**src/rtl/mult_seq_signed_if.sv**
```systemverilog
//==============================================================================
// Module   : mult_seq_signed_if
// Purpose  : Handshake/operand bundle for the sequential signed multiplier.
//            The uns field exists only when MULT_SEQ_UNSIGNED_EN is defined.
// Revision : 1.0 - initial release
//==============================================================================
`default_nettype none

interface mult_seq_signed_if #(
    parameter int WIDTH = 8
) ();
    logic                 start;
    logic [WIDTH-1:0]     ra;
    logic [WIDTH-1:0]     rb;
`ifdef MULT_SEQ_UNSIGNED_EN
    logic                 uns;
`endif
    logic                 busy;
    logic                 done;
    logic [2*WIDTH-1:0]   res;
    logic [7:0]           flags;

`ifdef MULT_SEQ_UNSIGNED_EN
    modport master (output start, ra, rb, uns, input busy, done, res, flags);
    modport slave  (input start, ra, rb, uns, output busy, done, res, flags);
`else
    modport master (output start, ra, rb, input busy, done, res, flags);
    modport slave  (input start, ra, rb, output busy, done, res, flags);
`endif
endinterface

`default_nettype wire

```
**src/rtl/mult_seq_signed.sv**
```systemverilog
//==============================================================================
// Module   : mult_seq_signed
// Purpose  : WIDTH-bit two's-complement sequential multiplier (radix-2
//            shift-add on magnitudes, then sign correction), start/busy/done.
//            Optional unsigned mode: define MULT_SEQ_UNSIGNED_EN.
// Revision : 1.0 - initial release
//==============================================================================
`default_nettype none

module mult_seq_signed #(
    parameter int WIDTH = 8
) (
    input  wire logic         clk,
    input  wire logic         rst,
    mult_seq_signed_if.slave  bus
);

    localparam int CNT_W = (WIDTH > 1) ? $clog2(WIDTH) : 1;

    typedef enum logic [1:0] {
        S_IDLE = 2'd0,
        S_RUN  = 2'd1,
        S_SIGN = 2'd2
    } state_t;

    state_t                 r_state;
    logic [CNT_W-1:0]       r_cnt;
    logic [WIDTH-1:0]       r_mcand;
    logic [2*WIDTH-1:0]     r_acc;
    logic                   r_sign;
    logic                   r_busy;
    logic                   r_done;
    logic [2*WIDTH-1:0]     r_res;
    logic [7:0]             r_flags;
`ifdef MULT_SEQ_UNSIGNED_EN
    logic                   r_uns;
`endif

    logic                   w_uns_in;
    logic [WIDTH-1:0]       w_mag_a;
    logic [WIDTH-1:0]       w_mag_b;
    logic                   w_sign_in;
    logic [WIDTH:0]         w_sum;
    logic [2*WIDTH-1:0]     w_step;
    logic [2*WIDTH-1:0]     w_res_next;
    logic [WIDTH:0]         w_hi;
    logic                   w_zf;
    logic                   w_nf;
    logic                   w_of;
    logic [7:0]             w_flags;

`ifdef MULT_SEQ_UNSIGNED_EN
    assign w_uns_in = bus.uns;
`else
    assign w_uns_in = 1'b0;
`endif

    // Magnitude of the most negative value is 2^(W-1), which still fits unsigned.
    assign w_mag_a   = (bus.ra[WIDTH-1] && !w_uns_in) ? (~bus.ra + 1'b1) : bus.ra;
    assign w_mag_b   = (bus.rb[WIDTH-1] && !w_uns_in) ? (~bus.rb + 1'b1) : bus.rb;
    assign w_sign_in = (bus.ra[WIDTH-1] ^ bus.rb[WIDTH-1]) & ~w_uns_in;

    // Upper half accumulates; lower half holds the multiplier being shifted out.
    assign w_sum  = {1'b0, r_acc[2*WIDTH-1:WIDTH]} + {1'b0, r_mcand};
    assign w_step = r_acc[0] ? {w_sum, r_acc[WIDTH-1:1]}
                             : {1'b0, r_acc[2*WIDTH-1:1]};

    assign w_res_next = r_sign ? (~r_acc + 1'b1) : r_acc;

    assign w_hi = w_res_next[2*WIDTH-1:WIDTH-1];
    assign w_zf = (w_res_next == '0);
`ifdef MULT_SEQ_UNSIGNED_EN
    assign w_nf = r_uns ? 1'b0 : w_res_next[2*WIDTH-1];
    assign w_of = r_uns ? (|w_res_next[2*WIDTH-1:WIDTH])
                        : ~((&w_hi) | ~(|w_hi));
`else
    assign w_nf = w_res_next[2*WIDTH-1];
    assign w_of = ~((&w_hi) | ~(|w_hi));
`endif
    assign w_flags = {4'b0000, w_nf, w_of, 1'b0, w_zf};

    always_ff @(posedge clk) begin
        if (rst) begin
            r_state <= S_IDLE;
            r_cnt   <= '0;
            r_mcand <= '0;
            r_acc   <= '0;
            r_sign  <= 1'b0;
            r_busy  <= 1'b0;
            r_done  <= 1'b0;
            r_res   <= '0;
            r_flags <= 8'h01;
`ifdef MULT_SEQ_UNSIGNED_EN
            r_uns   <= 1'b0;
`endif
        end else begin
            r_done <= 1'b0;
            case (r_state)
                S_IDLE: begin
                    if (bus.start) begin
                        r_mcand <= w_mag_a;
                        r_acc   <= {{WIDTH{1'b0}}, w_mag_b};
                        r_sign  <= w_sign_in;
                        r_cnt   <= '0;
                        r_busy  <= 1'b1;
`ifdef MULT_SEQ_UNSIGNED_EN
                        r_uns   <= bus.uns;
`endif
                        r_state <= S_RUN;
                    end
                end
                S_RUN: begin
                    r_acc <= w_step;
                    r_cnt <= r_cnt + 1'b1;
                    if (r_cnt == CNT_W'(WIDTH-1)) begin
                        r_state <= S_SIGN;
                    end
                end
                S_SIGN: begin
                    r_res   <= w_res_next;
                    r_flags <= w_flags;
                    r_done  <= 1'b1;
                    r_busy  <= 1'b0;
                    r_state <= S_IDLE;
                end
                default: begin
                    r_busy  <= 1'b0;
                    r_state <= S_IDLE;
                end
            endcase
        end
    end

    assign bus.busy  = r_busy;
    assign bus.done  = r_done;
    assign bus.res   = r_res;
    assign bus.flags = r_flags;

endmodule

`default_nettype wire

```
**src/flat_wrapper.sv**
```systemverilog
// flat-port wrapper written by rule: the top's interface ports become plain ports
module mult_seq_signed_flat 
#(
    parameter int WIDTH = 8
)
  (clk, rst, bus_start, bus_ra, bus_rb, bus_busy, bus_done, bus_res, bus_flags);
  mult_seq_signed_if #(.WIDTH(WIDTH)) bus_i ();
  input  wire logic clk;
  input  wire logic rst;
  input wire logic [$bits(bus_i.start)-1:0] bus_start;
  input wire logic [$bits(bus_i.ra)-1:0] bus_ra;
  input wire logic [$bits(bus_i.rb)-1:0] bus_rb;
  output wire logic [$bits(bus_i.busy)-1:0] bus_busy;
  output wire logic [$bits(bus_i.done)-1:0] bus_done;
  output wire logic [$bits(bus_i.res)-1:0] bus_res;
  output wire logic [$bits(bus_i.flags)-1:0] bus_flags;
  assign bus_i.start = bus_start;
  assign bus_i.ra = bus_ra;
  assign bus_i.rb = bus_rb;
  assign bus_busy = bus_i.busy;
  assign bus_done = bus_i.done;
  assign bus_res = bus_i.res;
  assign bus_flags = bus_i.flags;
  mult_seq_signed #(.WIDTH(WIDTH)) u_core (.clk(clk), .rst(rst), .bus(bus_i));
endmodule
```
**config.mk**
```make
export PLATFORM = ihp-sg13g2
export DESIGN_NAME = mult_seq_signed_flat
export DESIGN_NICKNAME = d
export VERILOG_FILES = /design/src/rtl/mult_seq_signed_if.sv /design/src/rtl/mult_seq_signed.sv /design/src/flat_wrapper.sv
export SDC_FILE = /design/constraint.sdc
export NUM_CORES = 1
export LEC_CHECK = 0
export BUFFER_PORTS_ARGS = -buffer_cell sg13g2_buf_2
export CAP_MARGIN = 40
export CORE_ASPECT_RATIO = 0.7
export CORE_MARGIN = 35
export CORE_UTILIZATION = 45
export CTS_CLUSTER_DIAMETER = 100
export CTS_CLUSTER_SIZE = 4
export DETAILED_ROUTE_END_ITERATION = 7
export PLACE_DENSITY_LB_ADDON = 0.15
export SYNTH_ARGS = -nofsm -noshare
export SYNTH_HDL_FRONTEND = slang
export SYNTH_SLANG_ARGS = --single-unit
export TNS_END_PERCENT = 10
```
**constraint.sdc**
```tcl
create_clock -name clk -period 1.58 [get_ports clk]
set_clock_uncertainty 0.2 [all_clocks]
set_input_delay 0.079 -clock clk [delete_from_list [all_inputs] [get_ports clk]]
set_output_delay 0.079 -clock clk [all_outputs]
set_load 0.02 [all_outputs]
```
==> results of run 1 <==
==> routing by layer <==
layer	GRT usage (%)	part of all wire, %	up-vias
Metal3	7.92	46	63
Metal4	0	2.8	0
Metal2	11.3	52	1311
Metal1	-	-	1621
Metal5	0	0	-
==> final cells by class <==
type	instances	share of cell area (%)
multi-input cells	303	41.1
clock inverters	6	0.461
tie cells	55	5.64
repair buffers	112	15.1
clock buffers	9	1.84
flip-flops and latches	50	34.6
inverters	16	1.23
==> report_power, final <==
group          switching, µW  internal [µW]
Sequential              23.6           1750
Clock                    283            222
Combinational            192            148
==> cells by family (layout without fill, tap and decap cells) <==
kind of cell,Yosys count,count (layout),synth area share [%]
simple gates,194,194,29.2
other cells,2,55,0.255
xor+xnor,35,35,8.94
buf+inv,48,143,5.68
flops,50,50,43.1
compound gates,74,74,12.8
==> registers in the layout (all words and copies together) (netlist names) <==
register,flops
u_core.bus.done,1
u_core.r_mcand,8
u_core.bus.res,16
u_core.r_acc,16
u_core.r_sign,1
u_core.bus.flags,2
u_core.bus.busy,1
u_core.r_state,2
u_core.r_cnt,3
==> path summary, 6_finish.rpt <==
kind	endpoint	slack, ns	cells after the start
min	u_core.r_mcand[4]$_SDFFE_PP0P_	0.03	6
min reg2reg	u_core.bus.res[5]$_SDFFE_PP0P_	0.11	2
max	u_core.r_acc[10]$_SDFFE_PP0P_	-0.03	14
max reg2reg	u_core.r_acc[10]$_SDFFE_PP0P_	-0.03	14
==> worst max-delay path, cell delays in order (launching register included) <==
cell and delay, ns:
dfrbpq_2 0.21, a22oi_1 0.09, o21ai_1 0.15, buf_1 0.10, buf_1 0.06, buf_1 0.06, buf_1 0.07, buf_1 0.06
buf_1 0.06, nand2b_1 0.06, xnor2_1 0.08, nand2_1 0.07, xnor2_1 0.10, a22oi_1 0.08, inv_1 0.04
==> through the flow <==
stage | std cells | setup WS, ns
after global routing | 551 | -0.136
after detailed placement | 507 | -0.0710
final | 551 | -0.0301
after global placement | 507 | 0.0385
after floorplan | 456 | -0.0238
after CTS | 551 | -0.00105
==> timing repair <==
action	in CTS	in global routing
pin swaps	3	6
setup endpoints to repair	5	16
gates cloned	0	0
hold buffers	20	0
endpoints found under the hold margin	18	0
resized for setup	3	2
setup buffers	9	0
==> cells in the final DEF (no fill, tap or decap), types with 9 or more instances in the layout <==
cell type | netlist | routed
buf_1 | 30 | 52
buf_4 | 0 | 9
nand2_1 | 37 | 37
tiehi | 1 | 50
a22oi_1 | 14 | 14
nor2_1 | 68 | 68
a21oi_1 | 13 | 13
nand2b_1 | 10 | 10
dfrbpq_1 | 50 | 48
buf_2 | 2 | 40
inv_1 | 16 | 22
nor3_1 | 27 | 26
dlygate4sd3_1 | 0 | 20
o21ai_1 | 40 | 40
xnor2_1 | 27 | 27
==> flow_summary.ini, run 1 <==
[outcome]
status = finished with violations
violations = setup timing

[drt]
first_iter_violations = 217
vias = 2995
drt-metal2-wl_um = 6030
wl_per_cell_um = 21.2
wl_metal3_um = 5320
first_pass_iters = 4
postRouteAntennaNets = 0
drc_errors = 0
postRouteWirelength_um = 11700
dr_wl_metal4_um = 324
avgViaCountPerCell = 5.44

[clocking]
root_buffer = buf_4
cts_tree = built
htreeDepth = 3
numCtsBuffers = 9
cts_max_path_buffers = 2
clk_transition_reported_paths_ns = 0.05
clock_sinks = 50
clk-insertion-delay-late_ns = 0.24

[pwr]
power_density_nw_per_um2 = 370
power.leakage_uw = 0.344
power.total_uw = 2620
peakVddDrop_mv = 7.90

[worst_hold_path]
hp-start = bus_ra[3]
hold_class = in2reg

[sta]
finalCritPeriodShare_pct = 102
tightest_slew_ns = 0.297
max_freq_mhz = 621
post-route-min-period_ns = 1.61
finalHoldViolations = 0
fin_ws_ns = -0.0301
setup_viol_count_final = 5
rsz0062_at_grt = true
drv_fanout = 0
report.final.slew_viol_count = 0
whs_ns = 0.0321
setup-tns-final_ns = -0.0659
slew_headroom_pct = 88.2

[yosys]
avgSynthCellArea_um2 = 14.1
ys_top_cells_by_count = nor2_1, dfrbpq_1, o21ai_1
ys.flop_type = dfrbpq_1
syn_inst = 403
synth_most_common_cell = nor2_1
yosysSeqAreaShare_pct = 43.1
yosys-top-cells-area = dfrbpq_1, nor2_1, xnor2_1, o21ai_1, nand2_1
yosysWarnings = 1
synth_top_area_share_pct = 43.1
yosysUniqueCellTypes = 30
synth_area_um2 = 5690
synth-seq-cells = 50
synth_area_leader_cell = dfrbpq_1

[placement]
routabilityCongestion = 0.489
numPortBuffers = 39
place_area_um2 = 6510
dp_hpwl_um = 9070

[finish]
syn_to_final_growth_pct = 24.6
final_util_pct = 58.3
drive_gt1_share_pct = 10.3
multiInputGateArea_um2 = 2910
finish.instance_area_um2 = 7080
diodes = 0
register_area_um2 = 2450
n_fill_cell = 695
fin_nets = 566

[global_routing]
grt_pass1_vias = 3042
grt_use_total_pct = 4.72
overflow = 0
antenna_found_initial = 0
grt_max_degree = 9
grt_pass1_wl_um = 18600

[setup_path]
crit_start = u_core.r_mcand[1]$_SDFFE_PP0P_
startpoint_type = flip-flop
crit_arrival_ns = 1.53
critPathKind = reg2reg
crit_fanout = 4
r2r-start = u_core.r_mcand[1]$_SDFFE_PP0P_
worstPathRequired_ns = 1.50
endpoint_kind = flip-flop

[floorplan]
coreArea_um2 = 12100
n_tap_cell = 0
dieArea_um2 = 33500
die_w_um = 204
die_h_um = 164
start_util_pct = 46.8
pin_count = 45
row_count = 24

[job]
cap_violations = 0
Power figures use the tool's default switching activity.
==> inputs of run 2 (changes only) <==
- PLACE_DENSITY: default -> 0.68
- PLACE_DENSITY_LB_ADDON: 0.15 -> default
==> run 2 against run 1 <==
The flow still finishes with violations (setup timing). Cell count grew 0.18%. Hold slack lost 0.0066 ns. Flip-flop and latch count is the same. Combinational power grew 3%. Die area is the same. Largest cell class unchanged.
==> flow_summary.ini, run 2 (synthesis gave the netlist of run 1 again) <==
[finish]
n_fill_cell = 701
syn_to_final_growth_pct = 25.2
multiInputGateArea_um2 = 2930
diodes = 0
drive_gt1_share_pct = 12.0
register_area_um2 = 2460
final_common_cell = nor2_1
fin_nets = 567
layout_common_cells = nor2_1, buf_1, tiehi

[clocking]
clk_transition_reported_paths_ns = 0.05
numCtsBuffers = 9
clock_sinks = 50
root_buffer = buf_4
clk-insertion-delay-late_ns = 0.24
cts_max_path_buffers = 2
cts_tree = built
htreeDepth = 3

[sta]
rsz0062_at_grt = true
whs_ns = 0.0254
finalCritPeriodShare_pct = 100
tightest_slew_ns = 0.231
max_freq_mhz = 631
fin_ws_ns = -0.00443
drv_fanout = 0
setup_viol_count_final = 1
post-route-min-period_ns = 1.58
slew_headroom_pct = 90.8
report.final.slew_viol_count = 0
finalHoldViolations = 0

[global_routing]
grt_max_degree = 9
overflow = 0
antenna_found_initial = 0
grt_use_total_pct = 4.77
grt_pass1_wl_um = 18700
grt_pass1_vias = 3071

[pwr]
power_density_nw_per_um2 = 370
peakVddDrop_mv = 8.52
power.total_uw = 2630
power.leakage_uw = 0.342

[setup_path]
worst-r2r-cell-count = 9
path_delay_family = compound AO/OA/AOI/OAI gates
crit_arrival_ns = 1.51
rrSetupSlack_ns = -0.004
crit_path_top_delay_cell = dfrbpq_2
path_cells = a22oi_1 > nor3_2 > o21ai_1 > and3_1 > o21ai_1 > a21o_2 > buf_2 > a22oi_1 > o21ai_1
endpoint_kind = flip-flop
startpoint_type = flip-flop
cp_common_cell = o21ai_1
r2r-start = u_core.r_mcand[1]$_SDFFE_PP0P_
worstPathRequired_ns = 1.51
slowest_delay_ns = 0.21
critPathKind = reg2reg
reg2reg_to = u_core.r_acc[15]$_SDFFE_PP0P_
crit_fanout = 5
crit_buf_inv = 1

[placement]
routabilityCongestion = 0.487
numPortBuffers = 39
dp_hpwl_um = 9410

[drt]
first_iter_violations = 236
postRouteWirelength_um = 11700
first_pass_iters = 4
drc_errors = 0
wl_metal3_um = 5520
vias = 2985
postRouteAntennaNets = 0
drt-metal2-wl_um = 5860
dr_wl_metal4_um = 287
wl_per_cell_um = 21.1
avgViaCountPerCell = 5.41

[floorplan]
start_util_pct = 46.8
die_h_um = 164
coreArea_um2 = 12100
n_tap_cell = 0
pin_count = 45
die_w_um = 204
row_count = 24
dieArea_um2 = 33500

[worst_hold_path]
hold_class = in2reg
holdPathEnd = u_core.r_acc[3]$_SDFFE_PP0P_
hold_depth = 5
hp-start = bus_rb[7]

[outcome]
status = finished with violations
violations = setup timing

[job]
cap_violations = 0
[run 2: worst max path at each step]
stage	from	end	slack (ns)	depth (start not counted)
6_report	u_core.r_mcand[1]$_SDFFE_PP0P_	u_core.r_acc[15]$_SDFFE_PP0P_	-0.004	9
5_1_grt	u_core.r_mcand[1]$_SDFFE_PP0P_	u_core.r_acc[15]$_SDFFE_PP0P_	-0.06	9
4_1_cts	u_core.r_mcand[1]$_SDFFE_PP0P_	u_core.r_acc[15]$_SDFFE_PP0P_	0.002	9
3_5_place_dp	u_core.r_mcand[1]$_SDFFE_PP0P_	u_core.r_acc[14]$_SDFFE_PP0P_	-0.02	8
3_3_place_gp	u_core.r_acc[0]$_SDFFE_PP0P_	u_core.bus.flags[2]$_SDFFE_PP0P_	0.04	8
2_1_floorplan	u_core.r_acc[1]$_SDFFE_PP0P_	u_core.bus.res[14]$_SDFFE_PP0P_	-0.02	8
[run 2: layout make-up]
type,instances,area share (%)
inverter,16,1.22
timing repair buffer,113,15.2
clock inverter,6,0.459
sequential,50,34.5
clock buffer,9,1.83
multi-input combinational,303,41.2
tie,55,5.61
[run 2: power breakdown]
part | total [µW] | internal (µW) | switching (µW)
combinational | 351 | 157 | 194
sequential | 1780 | 1750 | 24.5
clock | 504 | 221 | 282
[run 2: metal layers]
metal | up-vias | part of all wire, % | GRT usage [%]
Metal1 | 1629 | - | -
Metal4 | 0 | 2.5 | 0
Metal5 | - | 0 | 0
Metal3 | 63 | 47 | 8.40
Metal2 | 1293 | 50 | 11.0
[run 2: per-stage QoR]
step	instances	utilization, %	setup slack [ns]	setup TNS, ns	cell area [µm²]
2_1_floorplan	456	-	-0.0238	-0.0423	6070
5_1_grt	552	58.6	-0.0617	-0.451	7120
4_1_cts	546	57.9	0.00188	0	7030
3_5_place_dp	508	53.6	-0.0154	-0.0154	6520
6_report	552	58.6	-0.00443	-0.00443	7120
3_3_place_gp	508	53.6	0.0440	0	6520
[run 2: worst reg2reg max path, stage by stage (launching register included)]
cell and delay (ns):
dfrbpq_2 0.21, a22oi_1 0.16, nor3_2 0.07, o21ai_1 0.19, and3_1 0.19, o21ai_1 0.08, a21o_2 0.18, buf_2 0.09
a22oi_1 0.07, o21ai_1 0.05
[run 2: what timing repair did]
action                     4_1_cts  5_1_grt
hold endpoints to repair        22        0
setup endpoints to repair        1       12
pin swaps                        4       14
resized for setup                0       14
setup buffers                    3        6
hold buffers                    20        0
==> inputs of run 3 (changes only) <==
- ABC_AREA: default -> 1
- CAP_MARGIN: 40 -> 30
==> run 3 against run 2 <==
The flow still finishes with violations (setup timing). Synthesized cell count grew 0.50%. Utilization rose by 4.9 points. Design area is 2.4% higher. Hold slack worse by 0.0059 ns. Register-to-register slack worse by 0.27 ns. Power rose by 6.7%. Critical endpoint is now u_core.bus.flags[2]$_SDFFE_PP0P_. Via count up 3.7%. Clock-buffer cell count stayed put.
==> flow_summary.ini, run 3 <==
[setup_path]
path_cells = nor2_2 > nand3_1 > nor3_2 > nand3_1 > nor2_2 > nand3_1 > nor2_2 > nand3_1 > nand2_1 > xnor2_1 > nor2_1 > a21oi_1 > nand2_2 > a21oi_2
startpoint_type = flip-flop
critPathKind = reg2reg
slowest_delay_ns = 0.20
crit_path_top_delay_cell = dfrbpq_2
worstPathRequired_ns = 1.49
crit_fanout = 3
crit_buf_inv = 0
endpoint_kind = flip-flop
path_delay_family = simple AND/OR/NAND/NOR gates
cp_common_cell = nand3_1
crit_arrival_ns = 1.76

[drt]
postRouteAntennaNets = 0
first_pass_iters = 4
first_iter_violations = 162
avgViaCountPerCell = 5.22
vias = 3096
wl_per_cell_um = 20.6
drc_errors = 0
postRouteWirelength_um = 12200

[placement]
dp_hpwl_um = 9420
numPortBuffers = 39
dpl.cell_count = 551
pre_cts_ws_ns = -0.243
routabilityCongestion = 0.509

[sta]
post-route-min-period_ns = 1.86
slew_headroom_pct = 90.2
whs_ns = 0.0195
rsz0062_at_grt = true
drv_fanout = 0
fin_ws_ns = -0.275
finalCritPeriodShare_pct = 117
setup-tns-final_ns = -1.69
setup_viol_count_final = 10
finalHoldViolations = 0
report.final.slew_viol_count = 0
tightest_slew_ns = 0.244
max_freq_mhz = 539

[floorplan]
dieArea_um2 = 32800
row_count = 23
n_tap_cell = 0
coreArea_um2 = 11500
start_util_pct = 47.9
pin_count = 45
die_w_um = 202
die_h_um = 162

[yosys]
yosys.area_share.simple_pct = 24.1
synth_area_um2 = 5500
yosys-top-cells-area = dfrbpq_1, nand2_1, o21ai_1, xnor2_1, a21oi_1
avgSynthCellArea_um2 = 13.6
synth-xor-area-share_pct = 7.92
synth_top_area_share_pct = 44.6
ys.flop_type = dfrbpq_1
synth_comb_area_leader = simple AND/OR/NAND/NOR gates
synth_area_leader_cell = dfrbpq_1
synth_compound_area_share_pct = 15.8
yosysSeqAreaShare_pct = 44.6
syn_inst = 405
yosysWarnings = 1
muxShareOfSynthArea_pct = 0
synth_most_common_cell = nand2_1
ys_top_cells_by_count = nand2_1, dfrbpq_1, inv_1, o21ai_1, a21oi_1
synth-seq-cells = 50
yosysUniqueCellTypes = 25

[finish]
fin_nets = 608
final_common_cell = nand2_1
diodes = 0
fin_cells = 593
syn_to_final_growth_pct = 32.7
layout_common_cells = nand2_1, buf_1, inv_1, tiehi, o21ai_1
drive_gt1_share_pct = 13.3

[global_routing]
grt_pass1_wl_um = 18900
antenna_found_initial = 0
grt_use_total_pct = 4.90
grt_pass1_vias = 3001
overflow = 0
grt_max_degree = 9

[clocking]
numCtsBuffers = 9
clk_transition_reported_paths_ns = 0.05
cts_max_path_buffers = 2
clock_sinks = 50
clk-insertion-delay-late_ns = 0.24
cts_tree = built
root_buffer = buf_4
htreeDepth = 3

[job]
cap_violations = 0

[worst_hold_path]
hold_class = in2reg

[pwr]
power.total_uw = 2810
peakVddDrop_mv = 5.32
power.leakage_uw = 0.295
power_density_nw_per_um2 = 385

[outcome]
violations = setup timing
status = finished with violations
-- run 3: cell types whose count changed after synthesis, moves of 11 or more --
| cell | change |
|---|---|
| nand2_1 | +55 |
| nor2_1 | -47 |
| inv_1 | +31 |
| nor3_1 | -24 |
| a21oi_1 | +20 |
| nand3_1 | +15 |
| buf_1 | -11 |
-- run 3: layout make-up --
type / count / area, µm²
clock buffers: 9 / 131
clock inverters: 6 / 32.7
multi-input cells: 286 / 2690
inverters: 47 / 261
fillers: 629 / 4180
flip-flops and latches: 50 / 2460
tie cells: 55 / 399
repair buffers: 140 / 1320
-- run 3: per-layer routing --
layer	wire, µm	GRT usage (%)
Metal4	421	0.0133
Metal3	5630	8.25
Metal5	0	0
Metal2	6170	11.7
-- run 3: worst min-delay path, stage by stage --
cell     delay [ns]
buf_2          0.06
o21ai_1        0.07
xnor2_1        0.08
o21ai_1        0.09
o21ai_1        0.05
-- run 3: timing repair --
action,in CTS,in global routing
endpoints found under the hold margin,24,0
endpoints found under the setup margin,9,14
setup buffers,2,0
pin swaps,4,5
gates resized for setup,9,12
hold buffers,25,0
-- run 3: kinds of logic after synthesis --
group                  count (synthesis)
other                                  2
AO/OA/AOI/OAI                         92
flip-flops                            50
AND/OR/NAND/NOR                      164
buffers and inverters                 67
XOR/XNOR                              30
-- run 3: path summary, 6_finish.rpt --
check                           depth (start not counted)                               end  slack, ns                          from
worst min register to register                          2      u_core.r_cnt[1]$_SDFFE_PP0P_       0.09  u_core.r_cnt[1]$_SDFFE_PP0P_
worst max register to register                         14  u_core.bus.flags[2]$_SDFFE_PP0P_      -0.28  u_core.r_acc[0]$_SDFFE_PP0P_
worst max-delay path                                   14  u_core.bus.flags[2]$_SDFFE_PP0P_      -0.28  u_core.r_acc[0]$_SDFFE_PP0P_
worst min-delay path                                    5      u_core.r_acc[2]$_SDFFE_PP0P_       0.02                     bus_rb[1]
-- run 3: per-stage QoR --
stage                     util, %  instance area, µm²
final                        63.5                7290
after global placement       57.8                6630
after global routing         63.5                7290
after floorplan                 -                5880
after detailed placement     57.8                6630
after CTS                    63.2                7250
-- run 3: power breakdown --
part / total [µW] / internal, µW / switching (µW)
Clock: 508 / 222 / 286
Sequential: 1800 / 1770 / 28.3
Combinational: 505 / 223 / 282
